==> src/rtl/piso_pkg.sv <==
// rtl/piso_pkg.sv - shared state encoding and line-level constants for the PISO framer
package piso_pkg;

    typedef enum logic [2:0] {
        IDLE   = 3'd0,
        START  = 3'd1,
        DATA   = 3'd2,
        PARITY = 3'd3,
        STOP   = 3'd4
    } piso_state_t;

    localparam logic LINE_IDLE = 1'b1;
    localparam logic START_BIT = 1'b0;
    localparam logic STOP_BIT  = 1'b1;

endpackage

==> src/rtl/piso_framer.sv <==
// rtl/piso_framer.sv - parallel-in serial-out framer: start, data, optional even parity, stop
//
// Ports:
//   clk       rising-edge clock
//   rst       synchronous active-low reset
//   din       parallel word, captured on an accepted handshake
//   in_valid  source presents a word on din
//   in_ready  framer accepts a word this cycle (IDLE or STOP, not in reset)
//   sout      registered serial line, idles high
//   busy      a frame is on the line (START..STOP)
//   done      high during the stop-bit cycle only
module piso_framer
    import piso_pkg::*;
#(
    parameter int WIDTH     = 4,
    parameter int PARITY_EN = 1,
    parameter int MSB_FIRST = 1
) (
    input  logic             clk,
    input  logic             rst,
    input  logic [WIDTH-1:0] din,
    input  logic             in_valid,
    output logic             in_ready,
    output logic             sout,
    output logic             busy,
    output logic             done
);

    localparam int CW = $clog2(WIDTH);
    localparam logic [CW-1:0] CNT_LAST = CW'(WIDTH - 1);

    piso_state_t      state, state_nx;
    logic [WIDTH-1:0] shreg, shreg_nx, shreg_shifted;
    logic [CW-1:0]    cnt, cnt_nx;
    logic             par_q, par_nx;
    logic             sout_q, sout_nx;
    logic             accept;
    logic             data_bit;

    assign in_ready = rst && (state == IDLE || state == STOP);
    assign accept   = in_valid && in_ready;
    assign busy     = (state != IDLE);
    assign done     = (state == STOP);
    assign sout     = sout_q;

    // The bit about to go on the line always sits at the outgoing end of the shift register.
    assign data_bit      = (MSB_FIRST != 0) ? shreg[WIDTH-1] : shreg[0];
    assign shreg_shifted = (MSB_FIRST != 0) ? {shreg[WIDTH-2:0], 1'b0}
                                            : {1'b0, shreg[WIDTH-1:1]};

    // sout is registered, so each branch loads the level the line must show in the next state.
    always_comb begin
        state_nx = state;
        shreg_nx = shreg;
        cnt_nx   = cnt;
        par_nx   = par_q;
        sout_nx  = sout_q;
        case (state)
            IDLE: begin
                sout_nx = LINE_IDLE;
                if (accept) begin
                    state_nx = START;
                    shreg_nx = din;
                    par_nx   = ^din;
                    cnt_nx   = '0;
                    sout_nx  = START_BIT;
                end
            end
            START: begin
                state_nx = DATA;
                sout_nx  = data_bit;
                shreg_nx = shreg_shifted;
                cnt_nx   = '0;
            end
            DATA: begin
                // cnt numbers the data bit currently on the line.
                if (cnt == CNT_LAST) begin
                    if (PARITY_EN != 0) begin
                        state_nx = PARITY;
                        sout_nx  = par_q;
                    end else begin
                        state_nx = STOP;
                        sout_nx  = STOP_BIT;
                    end
                end else begin
                    sout_nx  = data_bit;
                    shreg_nx = shreg_shifted;
                    cnt_nx   = cnt + 1'b1;
                end
            end
            PARITY: begin
                state_nx = STOP;
                sout_nx  = STOP_BIT;
            end
            STOP: begin
                if (accept) begin
                    state_nx = START;
                    shreg_nx = din;
                    par_nx   = ^din;
                    cnt_nx   = '0;
                    sout_nx  = START_BIT;
                end else begin
                    state_nx = IDLE;
                    sout_nx  = LINE_IDLE;
                end
            end
            default: begin
                state_nx = IDLE;
                sout_nx  = LINE_IDLE;
            end
        endcase
    end

    always_ff @(posedge clk) begin
        if (!rst) begin
            state  <= IDLE;
            shreg  <= '0;
            cnt    <= '0;
            par_q  <= 1'b0;
            sout_q <= LINE_IDLE;
        end else begin
            state  <= state_nx;
            shreg  <= shreg_nx;
            cnt    <= cnt_nx;
            par_q  <= par_nx;
            sout_q <= sout_nx;
        end
    end

endmodule

==> config.mk <==
export PLATFORM = ihp-sg13g2
export DESIGN_NAME = piso_framer
export DESIGN_NICKNAME = d
export VERILOG_FILES = /design/src/rtl/piso_pkg.sv /design/src/rtl/piso_framer.sv
export SDC_FILE = /design/constraint.sdc
export NUM_CORES = 1
export LEC_CHECK = 0
export BUFFER_PORTS_ARGS = -buffer_cell sg13g2_buf_2
export CAP_MARGIN = 20
export CORE_MARGIN = 20
export CORE_UTILIZATION = 25
export CTS_CLUSTER_DIAMETER = 60
export DETAILED_ROUTE_END_ITERATION = 6
export GPL_TIMING_DRIVEN = 1
export MAX_ROUTING_LAYER = Metal4
export SLEW_MARGIN = 10
export SYNTH_ARGS = -nofsm -noshare
export SYNTH_HDL_FRONTEND = slang
export SYNTH_SLANG_ARGS = --single-unit
==> constraint.sdc <==
create_clock -name clk -period 1.4 [get_ports clk]
set_clock_uncertainty 0.2 [all_clocks]
set_input_delay 0.07 -clock clk [delete_from_list [all_inputs] [get_ports clk]]
set_output_delay 0.07 -clock clk [all_outputs]
set_load 0.005 [all_outputs]
==> results.md, run 1 <==
- Initial Utilization: 0.275
- Dpl cells: 97
- WP data required: 1.23 ns
- Number of synthesized register bits: 11
- Cells along the critical path: buf_2, nand3b_1, a21o_2, and2_1, a221oi_1
- Reg2reg start: state[0]
- Post-synthesis mux area share: 0
- Total GRT Usage: 0.0351
- Clock buffer depth: 2
- R2R cell count: 5
- Die height: 110 um
- Setup violators final: 0
- Crit path depth: 5
- Sequential area share after synthesis: 0.437
- Routed length per instance: 19.1 um
- Drt pass-1 iters: 4
- CP Data Arrival Time: around 1.1 ns
- Least-Margin Pin Slew: 0.228 ns
- Num CTS Buffers: 3
- Via-to-Cell Ratio: 5.45
- PD cells: 501 nW/um^2
- Tap cells: 0
- Max-slew violation count: 0
- Post-DRT Antenna Nets: 0
- CTS root buffer: buf_4
- Total Wirelength: 2.04 mm
- CP top delay family: compound AO/OA/AOI/OAI gates
- Worst-skew pair later-pin latency: 0.17 ns
- R2r setup slk: 0.18 ns
- Final WS setup: between 0.15 and 0.2 ns
- CTS Sinks: 11
- CTS tree: done
- Max-fanout violation count: 0
- Top cell type's share of synthesized area: 0.437
- Unique masters post-synth: 24
- Number of I/O port buffers: 10
- Worst Hold Class: register to register
- Max Freq: 0.819 GHz
- Compound-Gate Fraction of Synth Area: 0.175
- Final period demand of the worst path: about 1.2 ns
- Die width: about 110 um
- Finished Cell Area: 1490 um^2
- Status: finished clean
- Hold EP: par_q
- Xor-xnor portion of the synthesized cell area: 0.0589
- Hpwl dp: 1.63 mm
- Syn Std Cell Area: 1230 um^2
- Number of global-route vias before repair: 601
- IO Pins: 11
- Ant. Diodes: 0
- CP Class: register to register
- Synth area leader: dfrbpq_1
- Number of H-tree levels: 1
- Filler instances: 307
- Drt drc: 0
- Critical Path Source Type: register
- Placer Congestion: 0.638
- Critical path capture point type: register
- Worst r2r dst: shreg[1]
- Cell Area, Placed: 1350 um^2
- Largest stage delay, worst path: 0.23 ns
- Yosys warns: 1
- Share of cells above drive strength 1: 0.150
- Crit share post-route: 0.872
- Static Leak: 190 nW
- Peak VDD IR: just over 2 mV
- Top post-synthesis cells by area: dfrbpq_1, buf_8, xnor2_1
- CP max stage cell: dfrbpq_1
- GRT overflow: 0
- Antenna violations before repair: 0
- Cell Rows: 17
- Crit path max fanout: 7
- Max-Cap Viols: 0
- Worst Hold Depth: 2
- Fin. Hold Viols: 0
- Worst Path Buf+Inv: 1
- Nets: approximately 120
- Largest net degree at the start of global routing: 9
- Area of the core: about 4500 um^2
- Worst-path clk slew: 0.04 ns
- Sequential cell area: about 540 um^2
- Detailed Route Iter0 Violations: 53
- Layout area overhead: 21.2%
- HP Start: par_q
- Via count: just under 600
- Post-place setup slack: 0.198 ns
- Largest family of logic cells by synthesized area: simple AND/OR/NAND/NOR gates
- Fin cells: between 100 and 150
- Max_slew headroom: 0.909
- Post-synthesis average cell area: around 16 um^2
- Area of the multi-input gates: about 560 um^2
- Gate Count Post-Synth: 77
- Simple-Gate Fraction of Synth Area: 0.222
- RSZ-0062 raised after global routing: no
- DIE AREA: 12100 um^2
- First-pass GRT wire length: 3.45 mm
- Setup TNS: 0 ns
[worst register-to-register path, delay by kind of cell (launching register included)]
family          cells  stage delay (ns)
compound gates      2             0.33
buf+inv             1             0.12
flops               1             0.23
simple gates        2             0.20
[power by group]
| part | internal, W | switching, W |
|---|---|---|
| Combinational | 0.0000654 | 0.0000626 |
| Sequential | 0.000460 | 0.0000131 |
| Clock | 0.0000808 | 0.0000657 |
| Total | 0.000607 | 0.000141 |
[per-layer routing]
| layer | GRT usage | routed length [um] |
|---|---|---|
| Metal3 | 0.0447 | 984 |
| Metal5 | - | 0 |
| Metal4 | 0 | 21 |
| Metal2 | 0.0573 | 1040 |
[cells in the final DEF (no fill, tap or decap), drive strengths merged]
| cell type | instances |
|---|---|
| inv | 9 |
| nand3b | 1 |
| a221oi | 3 |
| a21oi | 6 |
| o21ai | 5 |
| nor2b | 2 |
| buf | 17 |
| a21o | 3 |
| tiehi | 11 |
| dfrbpq | 11 |
| nand2b | 4 |
| nand3 | 3 |
| or3 | 2 |
| nor3 | 5 |
| and2 | 4 |
| nand2 | 2 |
| xnor2 | 4 |
| nor2 | 2 |
| xor2 | 1 |
| dlygate4sd3 | 6 |
| a22oi | 3 |
| and3 | 3 |
[stage by stage]
step | hold WS (ns) | utilization | power (W)
after floorplan | -0.0493 | - | 0.000570
after global placement | 0.0474 | 0.301 | 0.000594
after detailed placement | 0.0583 | 0.301 | 0.000596
after CTS | 0.0920 | 0.334 | 0.000755
after global routing | 0.112 | 0.334 | 0.000782
final | 0.0864 | 0.334 | 0.000748
[cells in the mapped netlist]
cell	instances
dfrbpq_1	11
inv_1	8
a21oi_1	6
nor3_1	5
o21ai_1	5
and2_1	4
xnor2_1	4
a221oi_1	3
a22oi_1	3
and3_1	3
buf_8	3
nand2b_1	3
nand3_1	3
a21o_1	2
nand2_1	2
nor2_1	2
nor2b_1	2
or3_1	2
a21o_2	1
buf_2	1
nand2b_2	1
nand3b_1	1
tiehi	1
xor2_1	1
[final cells by class]
| cell class | instances | share of cell area |
|---|---|---|
| tie cells | 11 | 0.0535 |
| multi-input cells | 53 | 0.377 |
| clock inverters | 1 | 0.00365 |
| clock buffers | 3 | 0.0292 |
| flip-flops and latches | 11 | 0.361 |
| repair buffers | 20 | 0.147 |
| inverters | 8 | 0.0292 |
[kinds of logic (layout without fill, tap and decap cells)]
kind of cell,Yosys count,count (layout)
buf+inv,12,32
flops,11,11
other cells,1,11
xor+xnor,5,5
simple gates,28,28
compound gates,20,20
[timing repair]
| item | 4_1_cts | 5_1_grt |
|---|---|---|
| endpoints found under the hold margin | 9 | 0 |
| hold buffers | 6 | 0 |
| resized for setup | 0 | 0 |
| setup buffers | 0 | 0 |
[worst max path at each step]
stage                     startpoint        to  slack (ns)
after floorplan             state[0]  shreg[1]        0.33
after global placement      state[1]  shreg[1]        0.23
after detailed placement    state[0]  shreg[1]        0.20
after CTS                   state[0]  shreg[1]        0.18
after global routing        state[1]    cnt[1]        0.09
final                       state[0]  shreg[1]        0.18
[registers in the layout, indices dropped and copies added (netlist names)]
name / cells
sout: 1
state: 3
shreg: 4
cnt: 2
par_q: 1
Note: power is estimated with default switching activity, not from simulation.
==> inputs of run 2 (changes only) <==
--- a/config.mk
+++ b/config.mk
@@ -5,12 +5,13 @@
 export SDC_FILE = /design/constraint.sdc
 export NUM_CORES = 1
 export LEC_CHECK = 0
-export BUFFER_PORTS_ARGS = -buffer_cell sg13g2_buf_2
 export CAP_MARGIN = 20
 export CORE_MARGIN = 20
 export CORE_UTILIZATION = 25
-export CTS_CLUSTER_DIAMETER = 60
+export CTS_BUF_LIST = sg13g2_buf_8
+export CTS_CLUSTER_DIAMETER = 120
 export DETAILED_ROUTE_END_ITERATION = 6
+export DONT_BUFFER_PORTS = 1
 export GPL_TIMING_DRIVEN = 1
 export MAX_ROUTING_LAYER = Metal4
 export SLEW_MARGIN = 10
==> results.md, run 2 (synthesized netlist as in run 1, its figures left out) <==
- Max-fanout violation count: 0 (unchanged)
- DR top layer: Metal3
- Post-DRT Antenna Nets: 0 (unchanged)
- CTS Sinks: 11 (unchanged)
- Cell Area, Placed: 1250 um^2 (-6.9%)
- Least-Margin Pin Slew: 0.224 ns (-0.00402 ns)
- Crit path max fanout: 8 (+1)
- Total Wirelength: 2.17 mm (+6.2%)
- Layout area overhead: 15.9%
- Routed length on Metal3: 1.05 mm (+6.2%)
- Nets: 105 (-8.7%)
- Finished Cell Area: 1430 um^2 (-4.4%)
- Detailed Route Iter0 Violations: 42 (-21%)
- Metal4 routed WL: 0 um (-100%)
- Largest stage delay, worst path: 0.23 ns (about the same)
- Worst Hold Depth: 1 (-1)
- Commonest cells after routing, fill and taps aside: dfrbpq_1, tiehi, inv_1
- Setup violators final: 0 (unchanged)
- Crit share post-route: 0.844 (-0.0284)
- DIE AREA: 12100 um^2 (unchanged)
- Critical path capture point type: register
- Number of I/O port buffers: 0 (-10)
- Num CTS Buffers: 3 (unchanged)
- Hold EP: in_ready
- Largest register by flop count: shreg
- Share of cells above drive strength 1: 0.0515 (-0.0980)
- Post-place setup slack: 0.225 ns (+0.0267 ns)
- Cell Rows: 17 (unchanged)
- Fin. Hold Viols: 0 (unchanged)
- WL Metal2: 1.12 mm (+8.2%)
- Worst-skew pair later-pin latency: 0.13 ns (-0.04 ns)
- Final period demand of the worst path: 1.18 ns (-0.0398 ns)
- Post-CTS setup buffers: 0 (unchanged)
- R2R cell count: 4 (-1)
- Worst-path clk slew: 0.03 ns (about the same)
- Critical Path Source Type: register
- HP Start: rst
- Reg2reg start: state[0]
- GRT overflow: 0 (unchanged)
- Peak VDD IR: 7.54 mV (+260%)
- Area of the core: 4470 um^2 (unchanged)
- Ant. Diodes: 0 (unchanged)
- CTS root buffer: buf_8
- Static Leak: 196 nW (+3.1%)
- Max_slew headroom: 0.911 (+0.00160)
- RSZ-0062 raised after global routing: no
- Biggest regs: shreg: 4 flops, state: 3 flops, cnt: 2 flops
- Die width: 110 um (unchanged)
- Placer Congestion: 0.642 (+0.53%)
- Status: finished clean
- First-pass GRT wire length: 3.60 mm (+4.4%)
- Via-to-Cell Ratio: 5.54 (+1.6%)
- Worst Hold Class: primary input to output port
- Largest register FFs: 4 (unchanged)
- Total GRT Usage: 0.0375 (+0.00236)
- Number of H-tree levels: 1 (unchanged)
- Hpwl dp: 1.67 mm (+2.2%)
- Tap cells: 0 (unchanged)
- Tot Pwr: 0.000832 W (+11%)
- Routed length per instance: 22.4 um (+17%)
- CP Data Arrival Time: 0.97 ns (-0.08 ns)
- CP Class: register to register
- Initial Utilization: 0.275 (unchanged)
- WP data required: 1.18 ns (-0.05 ns)
- CP max stage cell: dfrbpq_1
- CTS tree: done
- Clock buffer depth: 2 (unchanged)
- Largest net degree at the start of global routing: 9 (unchanged)
- R2r setup slk: 0.22 ns (+0.04 ns)
- Final WS setup: 0.219 ns (+0.0398 ns)
- Worst r2r dst: shreg[2]
- Cells along the critical path: nand2b_2, or3_1, and2_1, a221oi_1
- Max Freq: 0.846 GHz (+3.4%)
- Antenna violations before repair: 0 (unchanged)
- Drt drc: 0 (unchanged)
- Max-slew violation count: 0 (unchanged)
- Drt pass-1 iters: 2 (-2)
- Die height: 110 um (unchanged)
- Number of global-route vias before repair: 575 (-4.3%)
- IO Pins: 11 (unchanged)
- Max-Cap Viols: 0 (unchanged)
- Via count: 537 (-7.9%)
- Setup TNS: 0 ns (unchanged)
- PD cells: 583 nW/um^2 (+16%)
==> run 2: per-stage QoR <==
| step | util | instances | hold WS [ns] |
|---|---|---|---|
| finish | 0.319 | 97 | 0.00571 |
| floorplan | - | 87 | -0.0493 |
| global placement | 0.280 | 87 | -0.0415 |
| detailed placement | 0.280 | 87 | -0.0403 |
| CTS | 0.319 | 97 | 0.00889 |
| global route | 0.319 | 97 | 0.00988 |
==> run 2: worst max-delay path: cells and delay by family (launching register included) <==
kind / cells / cell delay [ns]
AND/OR/NAND/NOR: 3 / 0.47
flip-flops: 1 / 0.23
AO/OA/AOI/OAI: 1 / 0.15
==> run 2: final cells by class <==
type	count	area [um^2]
inverter	8	43.5
multi-input combinational	53	562
sequential	11	539
timing repair buffer	10	127
clock buffer	3	70.8
tie	11	79.8
clock inverter	1	5.44
fill	302	3040
==> run 2: worst max path at each step <==
stage | from | cells past startpoint | slack [ns] | to
finish | state[0] | 4 | 0.22 | shreg[2]
global route | state[1] | 4 | 0.10 | cnt[1]
CTS | state[0] | 4 | 0.21 | shreg[2]
detailed placement | state[0] | 4 | 0.23 | shreg[2]
global placement | state[0] | 4 | 0.27 | shreg[1]
floorplan | state[0] | 5 | 0.33 | shreg[1]
==> run 2: power breakdown <==
part,internal (W),switching [W],total (W)
Combinational,0.0000555,0.0000592,0.000115
Sequential,0.000462,0.0000130,0.000475
Clock,0.000160,0.0000824,0.000243
==> run 2: repair_timing <==
action	4_1_cts	5_1_grt
hold buffers	6	0
hold endpoints to repair	10	0
resized for setup	0	0
==> run 2: metal layers <==
metal,GRT usage,vias to the layer above
Metal1,-,302
Metal2,0.0617,235
Metal3,0.0474,0
Metal4,0,0
Metal5,-,-
==> inputs of run 3 (changes only) <==
==> constraint.sdc (replaced) <==
create_clock -name clk -period 1 [get_ports clk]
set_clock_uncertainty 0.2 [all_clocks]
set_input_delay 0.05 -clock clk [delete_from_list [all_inputs] [get_ports clk]]
set_output_delay 0.05 -clock clk [all_outputs]
set_load 0.005 [all_outputs]
==> results.md, run 3 (synthesized netlist as in run 1, its figures left out) <==
- Worst Path Buf+Inv: 1 (+1)
- GRT overflow: 0 (unchanged)
- Status: complete, but fails checks
- CP max stage cell: dfrbpq_2
- Via count: 630 (+17%)
- Die height: 110 um (unchanged)
- Placer Congestion: 0.645 (+0.58%)
- Post-place setup slack: -0.109 ns (-0.334 ns)
- RSZ-0062 raised after global routing: yes
- DR top layer: Metal4
- Number of global-route vias before repair: 648 (+13%)
- Largest stage delay, worst path: 0.20 ns (-0.03 ns)
- WL Metal2: 1.14 mm (+2.0%)
- Max Freq: 0.914 GHz (+8.0%)
- Largest register by flop count: shreg
- CTS root buffer: buf_8
- Final period demand of the worst path: 1.09 ns (-0.0872 ns)
- Critical path startpoint: state[0]
- Max-fanout violation count: 0 (unchanged)
- Drt drc: 0 (unchanged)
- Reg2reg start: state[0]
- Metal4 routed WL: 57 um (+57 um)
- Static Leak: 185 nW (-5.4%)
- Antenna violations before repair: 0 (unchanged)
- Commonest cells after routing, fill and taps aside: buf_1, tiehi, dfrbpq_1
- Drt pass-1 iters: 4 (+2)
- Worst-skew pair later-pin latency: 0.13 ns (about the same)
- Routed length per instance: 19.6 um (-12%)
- Area of the core: 4470 um^2 (unchanged)
- Total Wirelength: 2.32 mm (+6.8%)
- Crit share post-route: 1.09 (+0.250)
- R2r setup slk: -0.09 ns (-0.31 ns)
- Initial Utilization: 0.275 (unchanged)
- Post-DRT Antenna Nets: 0 (unchanged)
- Tot Pwr: 0.00122 W (+46%)
- Tap cells: 0 (unchanged)
- Number of H-tree levels: 1 (unchanged)
- Setup violators final: 9 (+9)
- Number of I/O port buffers: 0 (unchanged)
- Crit path max fanout: 7 (-1)
- Ant. Diodes: 0 (unchanged)
- PD cells: 740 nW/um^2 (+27%)
- Area of the multi-input gates: 599 um^2 (+6.5%)
- Peak VDD IR: 13.3 mV (+76%)
- Hold WS: 0.00216 ns (-0.00355 ns)
- Final WS setup: -0.0942 ns (-0.313 ns)
- Failing checks: setup timing
- Max-slew violation count: 0 (unchanged)
- Largest register FFs: 4 (unchanged)
- CP Class: register to register
- Max_slew headroom: 0.925 (+0.0140)
- Nets: 126 (+20%)
- CTS Sinks: 11 (unchanged)
- Worst Hold Depth: 4 (+3)
- DIE AREA: 12100 um^2 (unchanged)
- Hpwl dp: 1.71 mm (+2.6%)
- Total GRT Usage: 0.0415 (+0.00400)
- CP top delay family: simple AND/OR/NAND/NOR gates
- HP Start: in_valid
- Commonest non-fill, non-tap cell in the layout: buf_1
- Worst-path clk slew: 0.03 ns (about the same)
- First-pass GRT wire length: 3.94 mm (+9.4%)
- Num CTS Buffers: 3 (unchanged)
- Detailed Route Iter0 Violations: 49 (+17%)
- Fin cells: 118 (+22%)
- Via-to-Cell Ratio: 5.34 (-3.6%)
- Dpl cells: 103 (+18%)
- Routed length on Metal3: 1.11 mm (+6.5%)
- Sequential cell area: 543 um^2 (+0.67%)
- Critical Path Source Type: register
- Share of cells above drive strength 1: 0.161 (+0.109)
- Die width: 110 um (unchanged)
- Biggest regs: shreg: 4 flops, state: 3 flops, cnt: 2 flops
- Critical path capture point type: register
- WP data required: 0.79 ns (-0.39 ns)
- Least-Margin Pin Slew: 0.189 ns (-0.0352 ns)
- Worst Hold Class: primary input to register
- Cell Rows: 17 (unchanged)
- CP Data Arrival Time: 0.89 ns (-0.08 ns)
- R2R cell count: 5 (+1)
- Cells along the critical path: nand2b_2, or3_1, buf_1, a22oi_1, a221oi_1
- Worst r2r dst: shreg[2]
- IO Pins: 11 (unchanged)
- Clock buffer depth: 2 (unchanged)
- Filler instances: 297 (-1.7%)
- CTS tree: done
- Fin. Hold Viols: 0 (unchanged)
- Layout area overhead: 33.3%
- Largest net degree at the start of global routing: 8 (-1)
- Hold EP: cnt[1]
- Max-Cap Viols: 0 (unchanged)
## run 3: cell types whose count changed in the layout (fill, tap and decap cells not counted), sizes merged
| cell | change |
|---|---|
| buf | +21 |
## run 3: per-layer routing
metal,GRT usage,up-vias
Metal3,0.0512,11
Metal1,-,348
Metal4,0,0
Metal2,0.0699,271
Metal5,-,-
## run 3: how the worst max path moves through the flow
stage,end,slack (ns),cells past startpoint
3_5_place_dp,shreg[1],-0.11,4
3_3_place_gp,shreg[2],-0.08,4
5_1_grt,shreg[2],-0.15,4
4_1_cts,shreg[2],-0.11,4
2_1_floorplan,shreg[1],-0.05,6
6_report,shreg[2],-0.09,5
## run 3: area by class of cell
| class | instances | share of cell area |
|---|---|---|
| multi-input cells | 53 | 0.365 |
| flip-flops and latches | 11 | 0.330 |
| clock buffers | 3 | 0.0431 |
| clock inverters | 1 | 0.00331 |
| inverters | 8 | 0.0276 |
| repair buffers | 31 | 0.182 |
| tie cells | 11 | 0.0486 |
## run 3: worst reg2reg max path, stage delays in order, from the launching register on
cell and delay, ns:
dfrbpq_2 0.20, nand2b_2 0.11, or3_1 0.20, buf_1 0.09
a22oi_1 0.08, a221oi_1 0.08
## run 3: stage by stage
stage | TNS (ns) | utilization | cell area (um^2)
finish | -0.485 | 0.367 | 1640
global route | -1.22 | 0.367 | 1640
CTS | -0.583 | 0.359 | 1610
detailed placement | -0.534 | 0.308 | 1380
global placement | -0.378 | 0.308 | 1380
floorplan | -0.157 | - | 1310
## run 3: where the power goes
part,internal (W),switching [W]
Clock,0.000224,0.000114
Combinational,0.000111,0.000101
Sequential,0.000649,0.0000170
Total,0.000984,0.000232
## run 3: what timing repair did
action / CTS / global route
endpoints found under the hold margin: 12 / 0
resized for setup: 7 / 8
setup buffers: 3 / 3
pin swaps: 5 / 9
endpoints found under the setup margin: 11 / 12
hold buffers: 6 / 0
gates cloned: 0 / 0
